<file path="src/rtl/bin_decode_engine_if.sv">
// Bitstream, bin-request and LPS-calculator signals of the bin decode engine.
// master = requester/bitstream side, slave = engine.
interface bin_decode_engine_if;
   logic       init;
   logic [7:0] bs_data;
   logic       bs_valid;
   logic       bs_ready;
   logic       bin_req;
   logic [7:0] bin_state;
   logic       bin_ready;
   logic [8:0] lps_range;
   logic [7:0] lps_state;
   logic [7:0] lps_in;
   logic       bin_valid;
   logic       bin_val;
   logic       err;

   modport master (
      output init, bs_data, bs_valid, bin_req, bin_state, lps_in,
      input  bs_ready, bin_ready, lps_range, lps_state, bin_valid, bin_val, err
   );

   modport slave (
      input  init, bs_data, bs_valid, bin_req, bin_state, lps_in,
      output bs_ready, bin_ready, lps_range, lps_state, bin_valid, bin_val, err
   );
endinterface

</file>
<file path="src/rtl/bin_decode_engine.sv">
// Arithmetic bin decoder: 9-bit range/offset engine fed MSB-first from a one-byte bit buffer,
// with an external LPS range lookup driven combinationally from lps_range/lps_state.
module bin_decode_engine (
   input  logic                 clk,
   input  logic                 rst_n,
   bin_decode_engine_if.slave   bus
);

   typedef enum logic [1:0] {IDLE, FILL, READY, RENORM} state_t;

   state_t     state, state_nx;
   logic [8:0] range, range_nx;
   logic [8:0] offset, offset_nx;
   logic [7:0] bbuf, bbuf_nx;
   logic [3:0] bcnt, bcnt_nx;
   logic [3:0] fcnt, fcnt_nx;
   logic       err_q, err_nx;
   logic       valid_q, valid_nx;
   logic       val_q, val_nx;

   logic       bit_avail;
   logic       consume;
   logic [8:0] rmps;
   logic       lps_hit;
   logic [8:0] sh_range;
   logic [8:0] sh_offset;
   logic [8:0] bin_range;
   logic [8:0] bin_offset;

   assign bit_avail  = (bcnt != 4'd0);
   assign rmps       = range - {1'b0, bus.lps_in};
   assign lps_hit    = (offset >= rmps);
   assign sh_range   = {range[7:0], 1'b0};
   assign sh_offset  = {offset[7:0], bbuf[7]};
   assign bin_range  = lps_hit ? {1'b0, bus.lps_in} : rmps;
   assign bin_offset = lps_hit ? (offset - rmps) : offset;

   assign bus.bs_ready  = (bcnt == 4'd0);
   assign bus.bin_ready = (state == READY);
   assign bus.lps_range = range;
   assign bus.lps_state = bus.bin_state;
   assign bus.bin_valid = valid_q;
   assign bus.bin_val   = val_q;
   assign bus.err       = err_q;

   always_ff @(posedge clk or negedge rst_n) begin
      if (!rst_n) begin
         state   <= IDLE;
         range   <= '0;
         offset  <= '0;
         bbuf    <= '0;
         bcnt    <= '0;
         fcnt    <= '0;
         err_q   <= 1'b0;
         valid_q <= 1'b0;
         val_q   <= 1'b0;
      end else begin
         state   <= state_nx;
         range   <= range_nx;
         offset  <= offset_nx;
         bbuf    <= bbuf_nx;
         bcnt    <= bcnt_nx;
         fcnt    <= fcnt_nx;
         err_q   <= err_nx;
         valid_q <= valid_nx;
         val_q   <= val_nx;
      end
   end

   always_comb begin
      state_nx  = state;
      range_nx  = range;
      offset_nx = offset;
      fcnt_nx   = fcnt;
      err_nx    = err_q;
      valid_nx  = 1'b0;
      val_nx    = val_q;
      consume   = 1'b0;

      // init restarts the slice from any state but leaves the bit buffer intact
      if (bus.init) begin
         state_nx  = FILL;
         range_nx  = 9'd510;
         offset_nx = '0;
         fcnt_nx   = '0;
         err_nx    = 1'b0;
      end else begin
         case (state)
            FILL: begin
               if (bit_avail) begin
                  consume   = 1'b1;
                  offset_nx = sh_offset;
                  fcnt_nx   = fcnt + 4'd1;
                  if (fcnt == 4'd8) begin
                     state_nx = READY;
                     if (sh_offset >= 9'd510) err_nx = 1'b1;
                  end
               end
            end
            READY: begin
               if (bus.bin_req) begin
                  valid_nx  = 1'b1;
                  val_nx    = lps_hit ? ~bus.bin_state[7] : bus.bin_state[7];
                  range_nx  = bin_range;
                  offset_nx = bin_offset;
                  if (!bin_range[8]) state_nx = RENORM;
                  else if (bin_offset >= bin_range) err_nx = 1'b1;
               end
            end
            RENORM: begin
               if (bit_avail) begin
                  consume   = 1'b1;
                  range_nx  = sh_range;
                  offset_nx = sh_offset;
                  if (sh_range[8]) begin
                     state_nx = READY;
                     if (sh_offset >= sh_range) err_nx = 1'b1;
                  end
               end
            end
            default: state_nx = IDLE;
         endcase
      end
   end

   // consume requires bcnt > 0 and load requires bcnt == 0, so they never collide
   always_comb begin
      bbuf_nx = bbuf;
      bcnt_nx = bcnt;
      if (consume) begin
         bbuf_nx = {bbuf[6:0], 1'b0};
         bcnt_nx = bcnt - 4'd1;
      end else if (bus.bs_valid && (bcnt == 4'd0)) begin
         bbuf_nx = bus.bs_data;
         bcnt_nx = 4'd8;
      end
   end

endmodule
</file>
<file path="src/flat_wrapper.sv">
// flat-port wrapper written by rule: the top's interface ports become plain ports
module bin_decode_engine_flat 
  (clk, rst_n, bus_init, bus_bs_data, bus_bs_valid, bus_bin_req, bus_bin_state, bus_lps_in, bus_bs_ready, bus_bin_ready, bus_lps_range, bus_lps_state, bus_bin_valid, bus_bin_val, bus_err);
  bin_decode_engine_if bus_i ();
  input  logic clk;
  input  logic rst_n;
  input wire logic [$bits(bus_i.init)-1:0] bus_init;
  input wire logic [$bits(bus_i.bs_data)-1:0] bus_bs_data;
  input wire logic [$bits(bus_i.bs_valid)-1:0] bus_bs_valid;
  input wire logic [$bits(bus_i.bin_req)-1:0] bus_bin_req;
  input wire logic [$bits(bus_i.bin_state)-1:0] bus_bin_state;
  input wire logic [$bits(bus_i.lps_in)-1:0] bus_lps_in;
  output wire logic [$bits(bus_i.bs_ready)-1:0] bus_bs_ready;
  output wire logic [$bits(bus_i.bin_ready)-1:0] bus_bin_ready;
  output wire logic [$bits(bus_i.lps_range)-1:0] bus_lps_range;
  output wire logic [$bits(bus_i.lps_state)-1:0] bus_lps_state;
  output wire logic [$bits(bus_i.bin_valid)-1:0] bus_bin_valid;
  output wire logic [$bits(bus_i.bin_val)-1:0] bus_bin_val;
  output wire logic [$bits(bus_i.err)-1:0] bus_err;
  assign bus_i.init = bus_init;
  assign bus_i.bs_data = bus_bs_data;
  assign bus_i.bs_valid = bus_bs_valid;
  assign bus_i.bin_req = bus_bin_req;
  assign bus_i.bin_state = bus_bin_state;
  assign bus_i.lps_in = bus_lps_in;
  assign bus_bs_ready = bus_i.bs_ready;
  assign bus_bin_ready = bus_i.bin_ready;
  assign bus_lps_range = bus_i.lps_range;
  assign bus_lps_state = bus_i.lps_state;
  assign bus_bin_valid = bus_i.bin_valid;
  assign bus_bin_val = bus_i.bin_val;
  assign bus_err = bus_i.err;
  bin_decode_engine u_core (.clk(clk), .rst_n(rst_n), .bus(bus_i));
endmodule
</file>
<file path="config.mk">
export PLATFORM = asap7
export DESIGN_NAME = bin_decode_engine_flat
export DESIGN_NICKNAME = d
export VERILOG_FILES = /design/src/rtl/bin_decode_engine_if.sv /design/src/rtl/bin_decode_engine.sv /design/src/flat_wrapper.sv
export SDC_FILE = /design/constraint.sdc
export NUM_CORES = 1
export LEC_CHECK = 0
export BUFFER_PORTS_ARGS = -buffer_cell BUFx4_ASAP7_75t_R
export CORE_ASPECT_RATIO = 0.7
export CORE_MARGIN = 1
export CORE_UTILIZATION = 32
export CORNER = BC
export CTS_CLUSTER_DIAMETER = 8
export DETAILED_ROUTE_END_ITERATION = 8
export PLACE_DENSITY = 0.47
export SLEW_MARGIN = 25
export SYNTH_ARGS = -nofsm -noshare
export SYNTH_HDL_FRONTEND = slang
export SYNTH_SLANG_ARGS = --single-unit
export TNS_END_PERCENT = 5
</file>
<file path="constraint.sdc">
# times in ps, capacitances in fF
create_clock -name clk -period 480 [get_ports clk]
set_input_delay 72 -clock clk [delete_from_list [all_inputs] [get_ports clk]]
set_output_delay 72 -clock clk [all_outputs]
set_load 3 [all_outputs]
</file>
==> results of run 1 <==
## report_power, final
group / switching [mW] / internal, mW / total [mW]
sequential: 0.0456 / 0.149 / 0.195
clock: 0.0458 / 0.0430 / 0.0889
combinational: 0.165 / 0.172 / 0.337
## sequential cells by signal, summed over array words and instances (netlist names)
register,count
u_core.bbuf,8
u_core.bcnt,4
u_core.bus.bin_val,1
u_core.bus.bin_valid,1
u_core.bus.err,1
u_core.bus.lps_range,9
u_core.fcnt,4
u_core.offset,9
u_core.state,2
## critical path, stage by stage, from the launching register on
cell,delay (ps)
DFFASRHQNx1,59
FAx1,64
FAx1,29
INVx1,14
FAx1,17
INVx1,17
FAx1,29
INVx1,17
OR3x1,22
AND2x2,14
AO33x2,33
AO221x1,22
AND4x1,14
MAJx2,20
XNOR2x2,22
AND5x2,29
OR3x2,12
## final cells by class
type	instances	share of cell area [%]
tap	76	3.967
inverter	38	2.975
clock inverter	1	0.1566
timing repair buffer	39	7.046
multi-input combinational	266	54.88
tie	39	3.053
clock buffer	7	1.461
sequential	39	26.46
## placed cells by master (no fill, tap or decap), drive strengths merged
| cell type | synthesis | layout |
|---|---|---|
| INV | 38 | 39 |
| AO32 | 5 | 5 |
| AO222 | 1 | 1 |
| AND2 | 23 | 23 |
| NOR2 | 12 | 12 |
| AOI21 | 17 | 17 |
| OA31 | 6 | 6 |
| OR3 | 18 | 18 |
| AND3 | 14 | 14 |
| MAJ | 9 | 9 |
| AOI221 | 1 | 1 |
| AO21 | 31 | 31 |
| OA22 | 1 | 1 |
| AOI211 | 6 | 6 |
| OA211 | 11 | 11 |
| OR2 | 9 | 9 |
| OAI21 | 10 | 10 |
| OR5 | 1 | 1 |
| XNOR2 | 13 | 13 |
| XOR2 | 7 | 7 |
| OAI22 | 1 | 1 |
| NAND2 | 14 | 14 |
| AO221 | 9 | 9 |
| NAND3 | 1 | 1 |
| FA | 4 | 4 |
| OA21 | 14 | 14 |
| TIEHI | 1 | 39 |
| AND4 | 3 | 3 |
| AND5 | 6 | 6 |
| NOR3 | 2 | 2 |
| DFFASRHQN | 39 | 39 |
| AO33 | 2 | 2 |
| BUF | 33 | 46 |
| OR4 | 9 | 9 |
| AO211 | 2 | 2 |
| AO22 | 4 | 4 |
## logic make-up (layout without fill, tap and decap cells)
family	count (synthesis)	after routing	synth area share (%)
xor gates and xnor gates	20	20	6.470
DFF	39	39	29.68
and+or+nand+nor	112	112	21.37
AOI/OAI and AO/OA	121	121	29.71
adders and majority gates	13	13	4.011
other	1	39	0.08782
buffers and inverters	71	85	8.665
## per-stage QoR
step                instance area, um2  hold slack, ps  setup WS (ps)  instances
finish                           55.87           36.97          31.01        505
global placement                 54.97           37.98         -4.531        497
detailed placement               54.97           38.00         -8.686        497
CTS                              55.87           37.61          30.45        505
floorplan                        51.47           36.28          27.61        415
global route                     55.87           37.93          16.08        505
## metal layers
layer  share of wire (%)  wire length (um)  vias to the layer above
M7                     0                 0                        -
M1                     -                 -                     1391
M4                   6.2                70                       34
M5                   2.0                23                        0
M6                     0                 0                        0
M3                    44               494                      162
M2                    48               540                     2183
## worst max path at each step
stage	endpoint	slack (ps)	cells past startpoint
floorplan	u_core.offset[8]$_DFFE_PN0P_	28	17
finish	u_core.offset[8]$_DFFE_PN0P_	31	16
detailed placement	u_core.offset[8]$_DFFE_PN0P_	-9	18
global placement	u_core.offset[8]$_DFFE_PN0P_	-5	18
CTS	u_core.offset[8]$_DFFE_PN0P_	30	16
global route	u_core.offset[8]$_DFFE_PN0P_	16	16
==> results.toml, run 1 <==
[timing]
setup_tns_ps = 0
rsz0062_at_grt = "no"
fin_crit_sh_pct = 93.54
fmax_mhz = 2227
clock_skew_ps = 2.671
relSlewSlack_pct = 61.74
final-max-slew-violation-count = 0
worstMarginPinSlew_ps = 122.4
hold_viol = 0
setup_viol = 0
layout_min_cycle_time_ps = 449.0

[global_route]
grt_max_degree = 40
grt_busiest_layer = "M2"
grt_pass1_vias = 3412
use_m4_pct = 1.654
grtUsageTotal_pct = 6.609
grt_pass1_wl_mm = 1.767
use_m2_pct = 17.51
m3_usage_pct = 11.95
grt_overflow = 0

[clocking]
cts_buffers = 5
cts_hold_buffers = 0
cts_root_buffer = "BUFx4"
path_clk_slew_ps = 19
cts_htree_levels = 2
clock_latency_ps = 43
cts_tree = "built"
clock-sinks = 39
cts_setup_buffers = 0
cts_resized = 0
clockBufferDepth = 2

[cells_and_area]
final_net_count = 461
insertedDiodeCount = 0
drive_gt1_share_pct = 34.50
syn_to_final_growth_pct = 12.18
multi_input_area_um2 = 30.66
fill_cells = 775
fin_util_pct = 36.67
regArea_um2 = 14.78

[critical_path]
worst_ep_arrival_time_ps = 480
crit_path_start_kind = "flop"
end_kind = "flop"
path_max_fanout = 5
r2r_slack_ps = 31
ff2ff_path_depth = 16
worstReg2RegStart = "u_core.bus.lps_range[1]$_DFFE_PN0P_"
cp_data_required_time_ps = 511
worst-setup-path-type = "flop to flop"
startpoint = "u_core.bus.lps_range[1]$_DFFE_PN0P_"
r2r_end = "u_core.offset[8]$_DFFE_PN0P_"

[hold_path]
holdPathStages = 1
hold_class = "flop to flop"
hold_end = "u_core.bbuf[4]$_DFFE_PN0P_"
min-delay-start = "u_core.bbuf[3]$_DFFE_PN0P_"

[floorplanning]
initial_core_util_pct = 32.69
design.core.area_um2 = 152.4
io_pins = 51
rows = 38
chipHeight_um = 12.44
die_w_um = 16.91
die_area_um2 = 210.3

[route]
ant_nets = 0
wl_per_cell_um = 2.234
drc_errors = 0
via_count = 3770
routed_wl_mm = 1.128
drtIter0Drc = 91
vias_per_cell = 7.465
drt_first_pass_iters = 4

[synth]
synth.largest_area_cell = "DFFASRHQNx1"
syn-mean-instance-area_um2 = 0.1321
yosys_warnings = 1
ys_async_sr_fraction_pct = 100.0
synth-main-ff-cell = "DFFASRHQNx1"
yosys.cell_types.count = 43
yosys.cell_count.top_type = "DFFASRHQNx1"
synth_top_cell_area_share_pct = 29.68
synth_common_cells = "DFFASRHQNx1 (39), INVx1 (38), AO21x1 (31)"
synth_area_leaders = "DFFASRHQNx1 (30%), AO21x1 (5.4%), BUFx2 (4.1%), AND2x2 (4.0%), AOI21x1 (4.0%)"
yosysSeqAreaShare_pct = 29.68
synth_cells = 377
yosys_register_bits = 39
syn-cell-area_um2 = 49.81

[placed_design]
dp_hpwl_um = 829.5
place_congestion = 0.5443
port_buffers = 36

[power]
power.leakage_nw = 30.57
vdd_drop_max_v = 0.002001
power.density_nw_per_um2 = 11110
power_mw = 0.6210

[outcome]
status = "complete, no violations"

[job]
drv_cap = 0
Note: power is estimated with default switching activity, not from simulation.
==> inputs of run 2 (changes only) <==
--- a/config.mk
+++ b/config.mk
@@ -5,14 +5,17 @@
 export SDC_FILE = /design/constraint.sdc
 export NUM_CORES = 1
 export LEC_CHECK = 0
+export ABC_AREA = 1
 export BUFFER_PORTS_ARGS = -buffer_cell BUFx4_ASAP7_75t_R
+export CELL_PAD_IN_SITES_DETAIL_PLACEMENT = 1
+export CELL_PAD_IN_SITES_GLOBAL_PLACEMENT = 1
 export CORE_ASPECT_RATIO = 0.7
 export CORE_MARGIN = 1
 export CORE_UTILIZATION = 32
 export CORNER = BC
-export CTS_CLUSTER_DIAMETER = 8
+export CTS_CLUSTER_DIAMETER = 15
 export DETAILED_ROUTE_END_ITERATION = 8
-export PLACE_DENSITY = 0.47
+export PLACE_DENSITY = 0.57
 export SLEW_MARGIN = 25
 export SYNTH_ARGS = -nofsm -noshare
 export SYNTH_HDL_FRONTEND = slang
==> run 2 against run 1 <==
- routed wire length rose by 13%
- register-to-register slack improved by 47 ps
- setup slack improved by 47 ps
- die area rose by 11%
- clock skew rose by 0.85 ps
- synthesized area rose by 13%
- count of clock-buffer cells in the layout fell by 2
- sequential share of layout area fell by 2.8 points
- hold slack got worse by 3.2 ps
- first-iteration DRC count fell by 51%
- global-route usage rose by 0.22 points
- flip-flop and latch count did not move
- critical endpoint is now u_core.bus.lps_range[5]$_DFFE_PN0P_
- largest cell class unchanged
==> results.toml, run 2 <==
[outcome]
status = "complete, no violations"

[cells_and_area]
insertedDiodeCount = 0
final_net_count = 559
multi_input_area_um2 = 35.58
final_cell_mix = "INVx1 (72), NOR2x1 (60), NAND2x1 (57)"
drive_gt1_share_pct = 23.34
regArea_um2 = 14.78
fill_cells = 1061
layout_commonest_cell = "INVx1"
syn_to_final_growth_pct = 10.74

[timing]
final-max-slew-violation-count = 0
clock_skew_ps = 3.526
setup_tns_ps = 0
layout_min_cycle_time_ps = 402.3
worstMarginPinSlew_ps = 113.5
setup_viol = 0
fmax_mhz = 2486
hold_viol = 0
fin_crit_sh_pct = 83.81
rsz0062_at_grt = "no"
relSlewSlack_pct = 64.52

[clocking]
clock-sinks = 39
cts_tree = "built"
path_clk_slew_ps = 22
clock_latency_ps = 44
cts_buffers = 5
clockBufferDepth = 2
cts_resized = 0
cts_setup_buffers = 0
cts_htree_levels = 2
cts_root_buffer = "BUFx4"
cts_hold_buffers = 0

[synth]
synth_cells = 471
yosys_register_bits = 39
syn-cell-area_um2 = 56.34
ys_async_sr_fraction_pct = 100.0
yosys.cell_types.count = 35
yosysSeqAreaShare_pct = 26.24
yosys.cell_count.top_type = "INVx1"
synth_top_cell_area_share_pct = 26.24
synth.largest_area_cell = "DFFASRHQNx1"
synth_common_cells = "INVx1 (72), NOR2x1 (60), NAND2x1 (57)"
syn-mean-instance-area_um2 = 0.1196
yosys_warnings = 1
synth_area_leaders = "DFFASRHQNx1 (26%), NOR2x1 (9.3%), AOI21x1 (9.1%), NAND2x1 (8.9%), OAI21x1 (7.9%)"
synth-main-ff-cell = "DFFASRHQNx1"

[critical_path]
worst-setup-path-type = "flop to flop"
ff2ff_path_depth = 17
max_stage_delay_ps = 68
cp.depth = 17
path_max_fanout = 10
crit_path_start_kind = "flop"
r2r_slack_ps = 78
cp_data_required_time_ps = 512
worst_ep_arrival_time_ps = 434
path_buf_inv = 5
crit_end = "u_core.bus.lps_range[5]$_DFFE_PN0P_"
path_cells = "NAND2x1 > INVx1 > FAx1 > FAx1 > INVx1 > FAx1 > INVx1 > OAI21x1 > AOI21x1 > INVx1 > NAND2x1 > AOI21x1 > AOI21x1 > BUFx3 > OAI21x1 > NOR2x1 > OAI21x1"
r2r_end = "u_core.bus.lps_range[5]$_DFFE_PN0P_"
end_kind = "flop"
path_common_cell = "INVx1"
worstReg2RegStart = "u_core.bus.lps_range[0]$_DFFE_PN0P_"
crit_family = "adder cells"
startpoint = "u_core.bus.lps_range[0]$_DFFE_PN0P_"
cp_slowest_cell = "FAx1"

[route]
vias_per_cell = 6.535
wl_per_cell_um = 2.092
route.m3.wl_um = 552
ant_nets = 0
via_count = 3967
drc_errors = 0
drtIter0Drc = 45
routed_wl_mm = 1.270
drt_first_pass_iters = 4
wl_m2_um = 632
wl_m4_um = 59

[global_route]
m3_usage_pct = 12.56
grt_busiest_layer = "M2"
grtUsageTotal_pct = 6.833
use_m4_pct = 1.591
grt_pass1_vias = 3926
use_m2_pct = 18.10
grt_overflow = 0
grt_pass1_wl_mm = 2.027
grt_max_degree = 40

[placed_design]
place_congestion = 0.5592
dp_hpwl_mm = 1.031
port_buffers = 36

[floorplanning]
die_w_um = 17.86
rows = 40
chipHeight_um = 13.10
initial_core_util_pct = 32.97
die_area_um2 = 234.0
io_pins = 51
design.core.area_um2 = 170.9

[hold_path]
hold_class = "input port to async pin"

[job]
drv_cap = 0
## run 2: cell count changes after synthesis, moves of 17 or more
| cell | change |
|---|---|
| OR3x1 | -17 |
| AOI21x1 | +27 |
| OAI21x1 | +28 |
| NAND2x1 | +44 |
| INVx1 | +34 |
| NOR2x1 | +48 |
## run 2: cell families (layout without fill, tap and decap cells)
logic type               after synthesis  after routing  synth area share, %
AO/OA/AOI/OAI                        136            136                26.63
XOR/XNOR                              25             25                7.143
adder cells (fa/ha/maj)                8              8                2.381
buffers and inverters                103            121                10.53
flip-flops                            39             39                26.24
other                                  1             39              0.07764
AND/OR/NAND/NOR                      159            159                26.99
## run 2: how the worst min path moves through the flow
| stage | start | end | slack (ps) | cells after the start |
|---|---|---|---|---|
| after floorplan | u_core.bbuf[1]$_DFFE_PN0P_ | u_core.bbuf[1]$_DFFE_PN0P_ | 37 | 1 |
| after global placement | u_core.bus.err$_DFFE_PN0P_ | u_core.bus.err$_DFFE_PN0P_ | 39 | 1 |
| after detailed placement | u_core.bbuf[1]$_DFFE_PN0P_ | u_core.bbuf[1]$_DFFE_PN0P_ | 39 | 1 |
| after CTS | rst_n | u_core.bbuf[3]$_DFFE_PN0P_ | 39 | 1 |
| after global routing | rst_n | u_core.bbuf[4]$_DFFE_PN0P_ | 39 | 1 |
| final | rst_n | u_core.bbuf[3]$_DFFE_PN0P_ | 34 | 1 |
## run 2: area by class of cell
class / instances / area share, %
multi-input combinational: 328 / 57.02
tap: 80 / 3.739
inverter: 74 / 5.235
sequential: 39 / 23.70
timing repair buffer: 39 / 6.310
clock buffer: 5 / 0.8179
tie: 39 / 2.734
clock inverter: 3 / 0.4440
## run 2: per-layer routing
layer,up-vias,part of all wire (%)
M1,1551,-
M2,2250,50
M3,123,43
M4,43,4.6
M5,0,2.0
M6,0,0
M7,-,0
## run 2: stage by stage
step / util (%) / hold slack (ps) / setup WS, ps / instances / area [um2]
CTS: 36.51 / 38.72 / 75.50 / 607 / 62.39
global route: 36.51 / 38.82 / 57.62 / 607 / 62.39
global placement: 36.05 / 39.39 / 52.30 / 599 / 61.60
finish: 36.51 / 33.80 / 77.70 / 607 / 62.39
detailed placement: 36.05 / 38.82 / 45.92 / 599 / 61.60
floorplan: - / 37.17 / 113.4 / 509 / 58.00
Power of run 2 is left out: the tool's default activity adds up to more than one toggle a clock period on the data nets, which glitch-free logic cannot reach.
==> inputs of run 3 (changes only) <==
==> constraint.sdc (replaced) <==
# times in ps, capacitances in fF
create_clock -name clk -period 388 [get_ports clk]
set_input_delay 58.2 -clock clk [delete_from_list [all_inputs] [get_ports clk]]
set_output_delay 58.2 -clock clk [all_outputs]
set_load 3 [all_outputs]
==> run 3 against run 2 <==
- highest routed layer unchanged
- cell count grew 1.8%
- clock skew shrank 0.39 ps
- die area is the same
==> results.toml, run 3 (synthesis results as in run 2) <==
[placed_design]
place_congestion = 0.5611
dp_hpwl_mm = 1.043
dpl_cell_area_um2 = 62.68
port_buffers = 36

[critical_path]
r2r_slack_ps = 18
cp_data_required_time_ps = 419
worst-setup-path-type = "flop to flop"
r2r_end = "u_core.offset[8]$_DFFE_PN0P_"
worst_ep_arrival_time_ps = 401
ff2ff_path_depth = 16
path_max_fanout = 4
worstReg2RegStart = "u_core.bus.lps_range[0]$_DFFE_PN0P_"
end_kind = "flop"
crit_path_start_kind = "flop"

[timing]
clock_skew_ps = 3.132
hold_viol = 0
worstMarginPinSlew_ps = 92.76
layout_min_cycle_time_ps = 369.7
rsz0062_at_grt = "no"
setup_viol = 0
fmax_mhz = 2705
relSlewSlack_pct = 71.01
final-max-slew-violation-count = 0
fin_crit_sh_pct = 95.29

[cells_and_area]
fill_cells = 1093
fin_area_um2 = 63.47
insertedDiodeCount = 0
final_cell_mix = "INVx1 (72), NOR2x1 (60), NAND2x1 (57)"
drive_gt1_share_pct = 24.91
syn_to_final_growth_pct = 12.66
final_net_count = 570
layout_commonest_cell = "INVx1"
regArea_um2 = 14.78
multi_input_area_um2 = 35.58

[global_route]
grt_pass1_vias = 4028
grt_max_degree = 40
grt_overflow = 0
grtUsageTotal_pct = 6.908
grt_pass1_wl_mm = 2.053

[clocking]
clock_latency_ps = 44
cts_setup_buffers = 0
path_clk_slew_ps = 21
clockBufferDepth = 2
cts_root_buffer = "BUFx4"
cts_htree_levels = 2
cts_buffers = 5
cts_hold_buffers = 0
cts_tree = "built"
clock-sinks = 39
cts_resized = 0

[route]
routed_wl_mm = 1.279
wl_per_cell_um = 2.070
route.m3.wl_um = 558
via_count = 4040
wl_m4_um = 65
drc_errors = 0
ant_nets = 0
drtIter0Drc = 69
wl_m2_um = 632
drt_first_pass_iters = 3
vias_per_cell = 6.537

[floorplanning]
die_w_um = 17.86
initial_core_util_pct = 32.97
die_area_um2 = 234.0
chipHeight_um = 13.10
rows = 40
design.core.area_um2 = 170.9
io_pins = 51

[hold_path]
hold_class = "input port to async pin"

[outcome]
status = "complete, no violations"

[job]
drv_cap = 0
run 3: final cells by class:
| class | count | share of cell area, % |
|---|---|---|
| multi-input cells | 328 | 56.05 |
| clock buffers | 5 | 0.8040 |
| flip-flops and latches | 39 | 23.29 |
| tie cells | 39 | 2.688 |
| repair buffers | 50 | 7.903 |
| clock inverters | 3 | 0.4365 |
| well taps | 80 | 3.676 |
| inverters | 74 | 5.146 |
run 3: critical path: stages (launching register included):
cell         delay, ps
DFFASRHQNx1         48
NAND2x1             16
INVx1               10
FAx1                65
FAx1                30
INVx1               14
FAx1                24
INVx1               15
BUFx3               17
FAx1                25
MAJx2               24
AOI21x1             10
OAI21x1             13
NAND3x1             10
NAND3x1             16
NAND2x1              9
AOI21x1              9
run 3: layer usage:
metal  part of all wire (%)  GRT usage [%]  vias to the layer above
M1                        -              -                     1573
M2                       49          18.49                     2294
M3                       44          12.61                      134
M4                      5.1          1.591                       39
M5                      1.7          1.024                        0
M6                        0              0                        0
M7                        0              0                        -
run 3: how the worst max path moves through the flow:
stage                                                   start                             endpoint  slack, ps  depth (start not counted)
after detailed placement                        bus_lps_in[0]         u_core.offset[8]$_DFFE_PN0P_         -5                         17
after global placement                          bus_lps_in[0]         u_core.offset[8]$_DFFE_PN0P_       0.07                         17
after CTS                 u_core.bus.lps_range[0]$_DFFE_PN0P_         u_core.offset[8]$_DFFE_PN0P_         18                         16
after global routing      u_core.bus.lps_range[0]$_DFFE_PN0P_         u_core.offset[8]$_DFFE_PN0P_          1                         16
after floorplan                                 bus_lps_in[0]  u_core.bus.lps_range[6]$_DFFE_PN0P_         35                         17
final                     u_core.bus.lps_range[0]$_DFFE_PN0P_         u_core.offset[8]$_DFFE_PN0P_         18                         16
run 3: metrics by stage:
step                instances  util, %  setup TNS, ps  worst slack (ps)  hold slack, ps
detailed placement        610    36.68         -22.93            -5.455           39.08
global placement          610    36.68              0           0.06997           39.00
finish                    618    37.14              0             18.28           21.15
CTS                       618    37.14              0             18.27           25.62
global route              618    37.14              0             1.460           21.55
floorplan                 509        -              0             35.19           37.17
Power of run 3 is left out for the same reason.
